$ cat config.mk
export PLATFORM = ihp-sg13g2
export DESIGN_NAME = phy_rx_deframer
export DESIGN_NICKNAME = d
export VERILOG_FILES = /design/src/rtl/xmit_pkg.sv /design/src/rtl/rx_stat_counter.sv /design/src/rtl/phy_rx_deframer.sv
export SDC_FILE = /design/constraint.sdc
export NUM_CORES = 1
export LEC_CHECK = 0
export BUFFER_PORTS_ARGS = -buffer_cell sg13g2_buf_2
export CAP_MARGIN = 5
export CORE_UTILIZATION = 60
export CTS_CLUSTER_SIZE = 5
export DETAILED_ROUTE_END_ITERATION = 8
export PLACE_DENSITY = 0.87
export RECOVER_POWER = 100
export SETUP_SLACK_MARGIN = 0.05
export SLEW_MARGIN = 20
export SYNTH_ARGS = -nofsm -noshare
export SYNTH_HDL_FRONTEND = slang
export SYNTH_SLANG_ARGS = --single-unit
$ cat constraint.sdc
create_clock -name clk_phy -period 2.2 [get_ports clk_phy]
set_clock_uncertainty 0.05 [all_clocks]
set_input_delay 0.44 -clock clk_phy [delete_from_list [all_inputs] [get_ports clk_phy]]
set_output_delay 0.44 -clock clk_phy [all_outputs]
set_load 0.005 [all_outputs]
$ cat src/rtl/xmit_pkg.sv
// Shared constants for the PHY receive path: frame length limits, gap limit,
// status bit positions and the deframer state encoding.
package xmit_pkg;

  localparam int unsigned LEN_W   = 12;
  localparam int unsigned MIN_LEN = 64;
  localparam int unsigned MAX_LEN = 2047;
  localparam int unsigned MIN_IPG = 2;
  localparam int unsigned IPG_W   = $clog2(MIN_IPG + 1);

  localparam int unsigned ST_ODD   = 2;
  localparam int unsigned ST_SHORT = 1;
  localparam int unsigned ST_LONG  = 0;

  localparam logic [1:0] StSync = 2'd0;
  localparam logic [1:0] StIdle = 2'd1;
  localparam logic [1:0] StLo   = 2'd2;
  localparam logic [1:0] StHi   = 2'd3;

  // A saturated count of MAX_LEN+1 is the only way too_long can be reported.
  function automatic logic [2:0] rx_status_f(input logic odd, input logic [LEN_W-1:0] len);
    logic [2:0] st;
    st           = '0;
    st[ST_ODD]   = odd;
    st[ST_SHORT] = (len < LEN_W'(MIN_LEN));
    st[ST_LONG]  = (len == LEN_W'(MAX_LEN + 1));
    return st;
  endfunction

endpackage

$ cat src/rtl/rx_stat_counter.sv
// Saturating statistics counter with increment enable.
module rx_stat_counter #(
  parameter int unsigned CNT_W = 16
) (
  input  logic             clk_phy,
  input  logic             reset,
  input  logic             inc,
  output logic [CNT_W-1:0] count
);

  logic [CNT_W-1:0] count_d, count_q;

  always_comb begin
    count_d = count_q;
    if (inc && (count_q != '1)) begin
      count_d = count_q + CNT_W'(1);
    end
  end

  always_ff @(posedge clk_phy or negedge reset) begin
    if (!reset) begin
      count_q <= '0;
    end else begin
      count_q <= count_d;
    end
  end

  assign count = count_q;

endmodule

$ cat src/rtl/phy_rx_deframer.sv
// Receive deframer: rebuilds bytes from the low-first nibble stream, delimits
// frames on phy_rx_en, checks length, nibble alignment and inter-frame gap.
module phy_rx_deframer
  import xmit_pkg::*;
#(
  parameter int unsigned CNT_W = 16
) (
  input  logic             clk_phy,
  input  logic             reset,
  input  logic             phy_rx_en,
  input  logic [3:0]       phy_rx_data,
  output logic [7:0]       rx_byte,
  output logic             rx_byte_valid,
  output logic             rx_sof,
  output logic             rx_eof,
  output logic [LEN_W-1:0] rx_len,
  output logic [2:0]       rx_status,
  output logic             rx_ipg_viol,
  output logic [CNT_W-1:0] rx_frame_cnt,
  output logic [CNT_W-1:0] rx_err_cnt
);

  logic [1:0]       state_d, state_q;
  logic [3:0]       lo_nib_d, lo_nib_q;
  logic [LEN_W-1:0] len_d, len_q;
  logic [IPG_W-1:0] ipg_d, ipg_q;

  logic [7:0]       byte_d, byte_q;
  logic             byte_valid_d, byte_valid_q;
  logic             sof_d, sof_q;
  logic             eof_d, eof_q;
  logic [LEN_W-1:0] len_out_d, len_out_q;
  logic [2:0]       status_d, status_q;
  logic             ipg_viol_d, ipg_viol_q;

  logic             frame_inc, err_inc;

  always_comb begin
    state_d      = state_q;
    lo_nib_d     = lo_nib_q;
    len_d        = len_q;
    ipg_d        = ipg_q;
    byte_d       = byte_q;
    byte_valid_d = 1'b0;
    sof_d        = 1'b0;
    eof_d        = 1'b0;
    len_out_d    = '0;
    status_d     = '0;
    ipg_viol_d   = 1'b0;

    unique case (state_q)
      StSync: begin
        // Pre-saturate the gap so the first frame after reset is never flagged.
        if (!phy_rx_en) begin
          state_d = StIdle;
          ipg_d   = IPG_W'(MIN_IPG);
        end
      end
      StIdle: begin
        if (phy_rx_en) begin
          state_d    = StLo;
          lo_nib_d   = phy_rx_data;
          len_d      = '0;
          ipg_viol_d = (ipg_q < IPG_W'(MIN_IPG));
        end else if (ipg_q < IPG_W'(MIN_IPG)) begin
          ipg_d = ipg_q + IPG_W'(1);
        end
      end
      StLo: begin
        if (phy_rx_en) begin
          state_d = StHi;
          // Bytes past MAX_LEN are still counted (to saturation) but not presented.
          if (len_q < LEN_W'(MAX_LEN)) begin
            byte_d       = {phy_rx_data, lo_nib_q};
            byte_valid_d = 1'b1;
            sof_d        = (len_q == '0);
          end
          if (len_q <= LEN_W'(MAX_LEN)) begin
            len_d = len_q + LEN_W'(1);
          end
        end else begin
          state_d   = StIdle;
          eof_d     = 1'b1;
          len_out_d = len_q;
          status_d  = rx_status_f(1'b1, len_q);
          ipg_d     = IPG_W'(1);
        end
      end
      StHi: begin
        if (phy_rx_en) begin
          state_d  = StLo;
          lo_nib_d = phy_rx_data;
        end else begin
          state_d   = StIdle;
          eof_d     = 1'b1;
          len_out_d = len_q;
          status_d  = rx_status_f(1'b0, len_q);
          ipg_d     = IPG_W'(1);
        end
      end
      default: state_d = StSync;
    endcase
  end

  always_ff @(posedge clk_phy or negedge reset) begin
    if (!reset) begin
      state_q      <= StSync;
      lo_nib_q     <= '0;
      len_q        <= '0;
      ipg_q        <= '0;
      byte_q       <= '0;
      byte_valid_q <= 1'b0;
      sof_q        <= 1'b0;
      eof_q        <= 1'b0;
      len_out_q    <= '0;
      status_q     <= '0;
      ipg_viol_q   <= 1'b0;
    end else begin
      state_q      <= state_d;
      lo_nib_q     <= lo_nib_d;
      len_q        <= len_d;
      ipg_q        <= ipg_d;
      byte_q       <= byte_d;
      byte_valid_q <= byte_valid_d;
      sof_q        <= sof_d;
      eof_q        <= eof_d;
      len_out_q    <= len_out_d;
      status_q     <= status_d;
      ipg_viol_q   <= ipg_viol_d;
    end
  end

  assign frame_inc = eof_q && (status_q == 3'b000);
  assign err_inc   = eof_q && (status_q != 3'b000);

  rx_stat_counter #(
    .CNT_W (CNT_W)
  ) u_frame_cnt (
    .clk_phy (clk_phy),
    .reset   (reset),
    .inc     (frame_inc),
    .count   (rx_frame_cnt)
  );

  rx_stat_counter #(
    .CNT_W (CNT_W)
  ) u_err_cnt (
    .clk_phy (clk_phy),
    .reset   (reset),
    .inc     (err_inc),
    .count   (rx_err_cnt)
  );

  assign rx_byte       = byte_q;
  assign rx_byte_valid = byte_valid_q;
  assign rx_sof        = sof_q;
  assign rx_eof        = eof_q;
  assign rx_len        = len_out_q;
  assign rx_status     = status_q;
  assign rx_ipg_viol   = ipg_viol_q;

endmodule

==> summary.txt, run 1 <==
Job
  – Maxcap violations: 0

Power and ir drop
  – Peak VDD IR: 3.035 mV
  – Sw power: 589.7 uW
  – Comb pwr share: 7.9%
  – Power Dens Cells: 459.4 nW/um^2
  – Sequential Power Share: 65.8%
  – Sw Share: 17.28%
  – Clock power frac: 26.3%
  – Total power draw: 3413 uW
  – Leak Pwr: 0.2364 uW
  – Internal power: 2823 uW

Worst setup path
  – Req. time, crit path: 2360 ps
  – Crit end category: register
  – Critical-path maximum fanout: 8
  – Reg-to-reg slack, setup: 660 ps
  – Worst Path Arrival: 1710 ps
  – Critical-path top delay cell: nand3_1
  – CP peak stage delay: 300 ps
  – Worst reg2reg path depth: 5
  – R2R Path Start: len_q[4]
  – Critical path depth: 5
  – Critical setup path kind: register to register
  – Startpoint types: register
  – Cell Chain, Critical Path: nand3_1 > nor4_1 > nand2b_1 > buf_1 > mux2_1
  – Crit path buf inv count: 1
  – FF-to-FF End: rx_byte[4]
  – CP top delay family: simple AND/OR/NAND/NOR gates

Synthesis
  – Syn Nets: 344
  – Post-synthesis instance total: 337
  – Most common flop cell mapped by yosys: dfrbpq_1
  – Largest cells by area after synthesis: dfrbpq_1, mux2_1, nor2_1, a21oi_1, o21ai_1
  – Netlist cell types: 30
  – Ys Warns: 1
  – Post-Syn Area: 6477 um^2
  – Count leader, synth: dfrbpq_1
  – Most area-hungry cell type in the Yosys netlist: dfrbpq_1
  – Seq cells post-synth: 79
  – Syn avg cell area: 19.22 um^2
  – Sequential fraction of the synthesis area: 59.75%
  – Synth top area share: 59.75%
  – Post-synth top cells: dfrbpq_1, nor2_1, inv_1

Drt
  – Average wire per standard cell: 24.76 um
  – DR iter-0 viols: 153
  – Vias: 2800
  – Post-route ant nets: 0
  – WL final: 10.80 mm
  – DR vias/cell: 6.422
  – Pre-antenna DRT Iters: 4
  – Drt drc: 0

Timing
  – RSZ-0062 raised after global routing: false
  – Worst hold slack: 240.3 ps
  – Fin. Hold Viols: 0
  – Fin. max-slew vios: 0
  – Worst-margin pin slew: 359.1 ps
  – Rel. slew slack: 85.68%
  – Crit share post-route: 70.20%
  – Post-layout minimum cycle time: 1544 ps
  – Final setup violation count: 0
  – Max-fanout violation count: 1
  – F_max: 0.6475 GHz
  – Setup TNS: 0 ps

Min path
  – Worst Hold Path EP: rx_ipg_viol
  – Hold Path Origin: ipg_q[1]
  – WHS Path Cells: 1
  – Worst hold path class: register to register

CTS
  – CTS Hold Buffers Added: 0
  – PostCTS Resize Cnt: 0
  – Reg clk slew, reported paths: 30 ps
  – Worst-skew pair later-pin latency: 330 ps
  – Total CTS buffers: 17
  – Post-CTS Setup Bufs: 0
  – CTS max path bufs: 2
  – Clk sinks: 79
  – Root Buffer: buf_4
  – H-tree levels: 4
  – CTS tree: built

Placed design
  – Placed Instance Area: 7158 um^2
  – IO Port Bufs: 65
  – Routability Congestion: 0.4824
  – DP Wirelength: 8.238 mm
  – Inst Count DP: 418

Global routing
  – Vias in the first global route: 2741
  – Initial antenna violation count: 0
  – All-Layer GR Usage: 8.024%
  – Total gr overflow: 0
  – Largest net degree at the start of global routing: 17
  – First-pass GRT wire length: 17.70 mm

Final layout
  – Layout area overhead: 14.71%
  – # fillers: 481
  – Finished Cell Area: 7430 um^2
  – # diodes: 0
  – Final nets: 444
  – Non-Filler Instances: 436
  – Register area: 3870 um^2
  – Area of the multi-input gates: 2364 um^2
  – Layout cell share with drive strength beyond 1: 5.505%

Die
  – Die width: 138.9 um
  – Core area: 10530 um^2
  – Die height: 138.9 um
  – Die area: 19290 um^2
  – Top Ports: 66
  – FP Rows: 27
  – Starting Density: 61.50%
  – # Taps: 0

Outcome
  – Failing checks: max-fanout violations
  – Outcome: finished, violations left
[worst max-delay path by stage]
| stage | slack [ps] | end | startpoint |
|---|---|---|---|
| after floorplan | 1000 | len_q[6] | phy_rx_en |
| after global placement | 740 | rx_byte[3] | len_q[4] |
| after detailed placement | 670 | rx_byte[4] | len_q[4] |
| after CTS | 670 | rx_byte[4] | len_q[4] |
| after global routing | 540 | rx_byte[4] | len_q[4] |
| final | 660 | rx_byte[4] | len_q[4] |
[sequential cells by signal, indices dropped and copies added, names as in the netlist, 2 cells and up]
signal and cells:
u_err_cnt.count 16, u_frame_cnt.count 16, len_q 12, rx_len 12, rx_byte 8, lo_nib_q 4, rx_status 3, ipg_q 2
state_q 2
[cell families (layout without fill, tap and decap cells)]
kind of cell,after synthesis,after routing,share of synthesized area (%)
flops,79,79,59.75
simple gates,141,141,20.53
mux,21,21,5.882
compound gates,52,52,7.898
xor+xnor,11,11,2.465
buf+inv,33,132,3.473
[metal layers]
layer	GRT usage [%]	routed length, um
Metal4	0	340
Metal3	11.01	4358
Metal2	22.58	6072
Metal5	0	22
[power groups by stage]
stage	clock network, uW	registers [uW]	logic, uW
2_1_floorplan	0	2240	152
3_3_place_gp	0	2260	286
3_5_place_dp	0	2260	296
4_1_cts	917	2250	298
5_1_grt	973	2260	303
6_report	898	2240	271
[placed cells by master (no fill, tap or decap)]
| cell | count |
|---|---|
| or2_1 | 3 |
| nor3_2 | 1 |
| inv_1 | 23 |
| buf_2 | 6 |
| and4_1 | 2 |
| buf_4 | 1 |
| xnor2_1 | 5 |
| nor2b_1 | 4 |
| a21oi_1 | 20 |
| nor4_1 | 13 |
| buf_8 | 16 |
| nor2_1 | 27 |
| mux2_1 | 21 |
| nor3_1 | 14 |
| or4_1 | 4 |
| a21o_1 | 8 |
| nand4_1 | 7 |
| nand3_1 | 16 |
| nand2b_1 | 8 |
| dfrbpq_1 | 79 |
| nand2_1 | 19 |
| a22oi_1 | 3 |
| buf_1 | 86 |
| xor2_1 | 6 |
| and2_1 | 12 |
| and3_1 | 6 |
| or3_1 | 2 |
| o21ai_1 | 20 |
| nand3b_1 | 3 |
| a221oi_1 | 1 |
[metrics by stage]
step	worst slack, ps	utilization, %
global route	543.4	70.54
CTS	668.8	71.73
global placement	742.7	67.96
finish	655.6	70.54
detailed placement	674.6	67.96
floorplan	1005	-
[area by class of cell]
class | instances | share of cell area [%]
flip-flops and latches | 79 | 52.09
repair buffers | 92 | 9.133
inverters | 22 | 1.612
multi-input cells | 225 | 31.82
clock inverters | 1 | 0.07326
clock buffers | 17 | 5.275
Power figures use the tool's default switching activity.
==> inputs of run 2 (changes only) <==
--- a/config.mk
+++ b/config.mk
@@ -5,12 +5,13 @@
 export SDC_FILE = /design/constraint.sdc
 export NUM_CORES = 1
 export LEC_CHECK = 0
+export ABC_AREA = 1
 export BUFFER_PORTS_ARGS = -buffer_cell sg13g2_buf_2
 export CAP_MARGIN = 5
-export CORE_UTILIZATION = 60
+export CORE_UTILIZATION = 51
 export CTS_CLUSTER_SIZE = 5
 export DETAILED_ROUTE_END_ITERATION = 8
-export PLACE_DENSITY = 0.87
+export PLACE_DENSITY = 0.78
 export RECOVER_POWER = 100
 export SETUP_SLACK_MARGIN = 0.05
 export SLEW_MARGIN = 20
==> constraint.sdc (replaced) <==
create_clock -name clk_phy -period 1.37 [get_ports clk_phy]
set_clock_uncertainty 0.05 [all_clocks]
set_input_delay 0.274 -clock clk_phy [delete_from_list [all_inputs] [get_ports clk_phy]]
set_output_delay 0.274 -clock clk_phy [all_outputs]
set_load 0.005 [all_outputs]
==> summary.txt, run 2 <==
Drt
  – Metal2 Routed Length: 7.283 mm
  – Metal3 wire length: 4.759 mm
  – Average wire per standard cell: 20.86 um
  – Drt drc: 0
  – WL Metal4: 553 um
  – Vias: 3300
  – DR vias/cell: 5.455
  – Pre-antenna DRT Iters: 4
  – Post-route ant nets: 0
  – DR iter-0 viols: 209
  – Highest metal used: Metal5
  – WL final: 12.62 mm

Min path
  – Hold Path Origin: phy_rx_en
  – Worst hold path class: input pin to register
  – Worst Hold Path EP: rx_eof
  – WHS Path Cells: 2

Placed design
  – DP Wirelength: 9.367 mm
  – Routability Congestion: 0.4706
  – Placed Instance Area: 7996 um^2
  – IO Port Bufs: 65

Worst setup path
  – Worst Path Arrival: 1710 ps
  – Req. time, crit path: 1540 ps
  – Critical setup path kind: register to register
  – CP startpoint: u_frame_cnt.count[0]
  – CP peak stage delay: 190 ps
  – CP dominant cell by count: buf_1
  – Startpoint types: register
  – FF-to-FF End: u_frame_cnt.count[6]
  – Worst reg2reg path depth: 15
  – Critical-path top delay cell: dfrbpq_2
  – Crit end category: register
  – R2R Path Start: u_frame_cnt.count[0]
  – Crit path buf inv count: 9
  – CP top delay family: buffers and inverters
  – Cell Chain, Critical Path: nand2_2 > nor3_2 > buf_1 > buf_1 > buf_1 > buf_1 > buf_1 > buf_1 > buf_1 > buf_1 > buf_1 > nand3_1 > xnor2_1 > nand3_1 > nand2_1
  – Reg-to-reg slack, setup: -170 ps
  – Critical-path maximum fanout: 4

Final layout
  – Finished Cell Area: 8657 um^2
  – Commonest cells after routing, fill and taps aside: buf_1, dfrbpq_1, nand2_1, inv_1, nand3_1
  – Layout area overhead: 28.15%
  – # fillers: 649
  – Layout cell share with drive strength beyond 1: 18.35%
  – # diodes: 0
  – Final nets: 600
  – Commonest non-fill, non-tap cell in the layout: buf_1

CTS
  – Root Buffer: buf_4
  – Worst-skew pair later-pin latency: 330 ps
  – Reg clk slew, reported paths: 30 ps
  – CTS tree: built
  – Total CTS buffers: 17
  – Clk sinks: 79
  – H-tree levels: 4
  – CTS Hold Buffers Added: 0
  – CTS max path bufs: 2

Timing
  – Final setup violation count: 31
  – Post-layout minimum cycle time: 1544 ps
  – Fin. Hold Viols: 0
  – RSZ-0062 raised after global routing: true
  – Max-fanout violation count: 1
  – Rel. slew slack: 89.09%
  – Fin. max-slew vios: 0
  – F_max: 0.6476 GHz
  – Min setup slack post-route: -174.1 ps
  – Worst-margin pin slew: 273.6 ps
  – Setup TNS: -3445 ps
  – Crit share post-route: 112.7%

Global routing
  – Total gr overflow: 0
  – Initial antenna violation count: 0
  – First-pass GRT wire length: 20.40 mm
  – Largest net degree at the start of global routing: 17
  – Vias in the first global route: 3286
  – All-Layer GR Usage: 7.926%

Power and ir drop
  – Peak VDD IR: 6.725 mV
  – Power Dens Cells: 655.4 nW/um^2
  – Leak Pwr: 0.3221 uW

Synthesis
  – Synth top area share: 57.29%
  – Sequential fraction of the synthesis area: 57.29%
  – Ys Warns: 1
  – Most area-hungry cell type in the Yosys netlist: dfrbpq_1
  – Post-synthesis instance total: 404
  – Syn avg cell area: 16.72 um^2
  – Syn Nets: 411
  – Count leader, synth: dfrbpq_1
  – Netlist cell types: 23
  – Post-Syn Area: 6755 um^2
  – Seq cells post-synth: 79
  – Post-synth top cells: dfrbpq_1, nand2_1, inv_1
  – Most common flop cell mapped by yosys: dfrbpq_1
  – Largest cells by area after synthesis: dfrbpq_1, nand2_1, nand3_1, nand2_2, nor2_1

Die
  – FP Rows: 30
  – Starting Density: 51.92%
  – Die area: 22530 um^2
  – Die height: 150.1 um
  – Top Ports: 66
  – Die width: 150.1 um
  – # Taps: 0
  – Core area: 13010 um^2

Job
  – Maxcap violations: 0

Outcome
  – Failing checks: max-fanout violations, negative setup slack
  – Outcome: finished, violations left
==> run 2: layout make-up <==
type	count	area (um^2)	area share, %
flip-flops and latches	79	3885	44.88
multi-input cells	262	2533	29.26
repair buffers	179	1439	16.62
clock buffers	30	486.3	5.617
inverters	54	308.4	3.563
clock inverters	1	5.443	0.06288
==> run 2: how the worst max path moves through the flow <==
| stage | slack [ps] | endpoint | cells past startpoint |
|---|---|---|---|
| 6_report | -170 | u_frame_cnt.count[6] | 15 |
| 3_5_place_dp | -160 | u_frame_cnt.count[7] | 11 |
| 3_3_place_gp | -70 | u_frame_cnt.count[0] | 11 |
| 2_1_floorplan | -270 | u_frame_cnt.count[4] | 12 |
| 5_1_grt | -310 | u_frame_cnt.count[0] | 11 |
| 4_1_cts | -160 | u_frame_cnt.count[0] | 11 |
==> run 2: cells by family (layout without fill, tap and decap cells) <==
group	after synthesis	after routing	share of synthesized area, %
AND/OR/NAND/NOR	202	202	26.22
flip-flops	79	79	57.29
buffers and inverters	63	264	6.151
AO/OA/AOI/OAI	37	37	5.130
XOR/XNOR	18	18	3.868
multiplexers	5	5	1.343
==> run 2: where the power goes <==
group | internal (uW) | switching [uW]
Sequential | 3410 | 75.0
Clock | 988 | 622
Combinational | 259 | 315
Total | 4660 | 1010
==> run 2: timing repair <==
item	4_1_cts	5_1_grt
setup endpoints to repair	34	43
pin swaps	24	15
resized for setup	15	19
setup buffers	22	15
==> run 2: per-layer routing <==
| metal | vias to the layer above | track usage, % |
|---|---|---|
| Metal1 | 1744 | - |
| Metal4 | 3 | 0.2865 |
| Metal5 | - | 0 |
| Metal3 | 112 | 11.10 |
| Metal2 | 1441 | 21.57 |
==> run 2: metrics by stage <==
stage	power (uW)	setup slack (ps)	hold slack [ps]	cells	util [%]
3_5_place_dp	4122	-158.7	219.0	542	61.46
4_1_cts	5748	-157.9	20.59	593	66.83
5_1_grt	5884	-313.8	11.03	605	66.54
3_3_place_gp	4093	-69.24	216.0	541	61.41
6_report	5673	-174.1	33.73	605	66.54
2_1_floorplan	3806	-267.2	195.9	404	-
==> inputs of run 3 (changes only) <==
--- a/config.mk
+++ b/config.mk
@@ -14,6 +14,7 @@
 export PLACE_DENSITY = 0.78
 export RECOVER_POWER = 100
 export SETUP_SLACK_MARGIN = 0.05
+export SKIP_CTS_REPAIR_TIMING = 1
 export SLEW_MARGIN = 20
 export SYNTH_ARGS = -nofsm -noshare
 export SYNTH_HDL_FRONTEND = slang
==> summary.txt, run 3 (synthesis results as in run 2) <==
Outcome
  – Outcome: finished, violations left
  – Failing checks: max-fanout violations, negative setup slack

Die
  – Core area: 13010 um^2
  – Top Ports: 66
  – # Taps: 0
  – Die height: 150.1 um
  – Die width: 150.1 um
  – FP Rows: 30
  – Starting Density: 51.92%
  – Die area: 22530 um^2

Worst setup path
  – CP top delay family: buffers and inverters
  – Critical-path top delay cell: dfrbpq_2
  – CP dominant cell by count: buf_1
  – Worst Path Arrival: 1720 ps
  – Crit path buf inv count: 9
  – Crit end category: register
  – Critical setup path kind: register to register
  – CP peak stage delay: 190 ps
  – Critical-path maximum fanout: 4
  – Cell Chain, Critical Path: nand2_2 > nor3_2 > buf_1 > buf_1 > buf_1 > buf_1 > buf_1 > buf_1 > buf_1 > buf_1 > buf_1 > nand3_1 > xnor2_1 > nand3_1 > nand2_1
  – Startpoint types: register
  – Req. time, crit path: 1540 ps

Global routing
  – Vias in the first global route: 3191
  – First-pass GRT wire length: 19.61 mm
  – Initial antenna violation count: 0
  – Total gr overflow: 0
  – Largest net degree at the start of global routing: 17
  – All-Layer GR Usage: 7.599%

Placed design
  – Setup WS pre-CTS: -158.7 ps
  – DP Wirelength: 9.367 mm
  – Routability Congestion: 0.4706
  – Inst Count DP: 542
  – IO Port Bufs: 65
  – Placed Instance Area: 7996 um^2

Timing
  – Min setup slack post-route: -182.2 ps
  – RSZ-0062 raised after global routing: true
  – Fin. max-slew vios: 0
  – Crit share post-route: 113.3%
  – F_max: 0.6443 GHz
  – Rel. slew slack: 90.12%
  – Post-layout minimum cycle time: 1552 ps
  – Worst hold slack: 34.04 ps
  – Final setup violation count: 32
  – Fin. Hold Viols: 0
  – Max-fanout violation count: 1
  – Worst-margin pin slew: 247.8 ps

Power and ir drop
  – Peak VDD IR: 16.99 mV
  – Comb pwr share: 10.1%
  – Power Dens Cells: 665.6 nW/um^2
  – Leak Pwr: 0.3279 uW
  – Sequential Power Share: 61.6%
  – Internal power: 4660 uW
  – Clock power frac: 28.3%
  – Sw power: 1008 uW
  – Sw Share: 17.78%
  – Total power draw: 5669 uW

Final layout
  – # diodes: 0
  – Finished Cell Area: 8517 um^2
  – Layout area overhead: 26.08%
  – Final nets: 582
  – Commonest non-fill, non-tap cell in the layout: buf_1
  – Layout cell share with drive strength beyond 1: 18.23%
  – Non-Filler Instances: 587
  – Commonest cells after routing, fill and taps aside: buf_1, dfrbpq_1, nand2_1, inv_1, nand3_1

CTS
  – CTS tree: built
  – Total CTS buffers: 17
  – Reg clk slew, reported paths: 30 ps
  – Root Buffer: buf_4
  – CTS max path bufs: 2
  – Worst-skew pair later-pin latency: 330 ps
  – H-tree levels: 4
  – Clk sinks: 79

Drt
  – Average wire per standard cell: 20.80 um
  – Post-route ant nets: 0
  – Vias: 3195
  – Pre-antenna DRT Iters: 4
  – WL final: 12.21 mm
  – DR iter-0 viols: 181
  – DR vias/cell: 5.443
  – Drt drc: 0

Job
  – Maxcap violations: 0

Min path
  – Worst hold path class: input pin to register
[run 3: layout make-up]
class	count	area, um^2
Fill cell	668	4492
Sequential cell	79	3885
Multi-Input combinational cell	262	2520
Timing Repair Buffer	161	1310
Clock buffer	30	486.3
Inverter	54	310.3
Clock inverter	1	5.443
[run 3: worst register-to-register path, delay by kind of cell, from the launching register on]
family | cells | stage delay (ps)
buffers and inverters | 9 | 660
AND/OR/NAND/NOR | 5 | 430
XOR/XNOR | 1 | 110
flip-flops | 1 | 190
[run 3: path summary, 6_finish.rpt]
check,from,to,slack [ps],cells after the start
max reg2reg,u_frame_cnt.count[0],u_frame_cnt.count[6],-180,15
min,phy_rx_en,rx_eof,30,2
min in group asynchronous,reset,u_frame_cnt.count[14],280,2
max,u_frame_cnt.count[0],u_frame_cnt.count[6],-180,15
max in group asynchronous,reset,rx_status[1],230,5
min reg2reg,ipg_q[1],rx_ipg_viol,220,1
[run 3: per-stage QoR]
| step | TNS (ps) | util (%) |
|---|---|---|
| final | -4095 | 65.47 |
| after floorplan | -7061 | - |
| after CTS | -3948 | 65.24 |
| after detailed placement | -3343 | 61.46 |
| after global routing | -8840 | 65.47 |
| after global placement | -1078 | 61.41 |
[run 3: metal layers]
layer / wire length, um / GRT usage (%) / vias up
Metal2: 6984 / 20.54 / 1380
Metal4: 458 / 0 / 0
Metal5: 0 / 0 / -
Metal3: 4766 / 10.96 / 102
Metal1: - / - / 1713
[run 3: power groups by stage]
| stage | clock (uW) | combinational, uW | sequential (uW) |
|---|---|---|---|
| global placement | 0 | 580 | 3510 |
| global route | 1740 | 643 | 3500 |
| finish | 1610 | 571 | 3490 |
| CTS | 1640 | 607 | 3490 |
| floorplan | 0 | 259 | 3550 |
| detailed placement | 0 | 600 | 3520 |
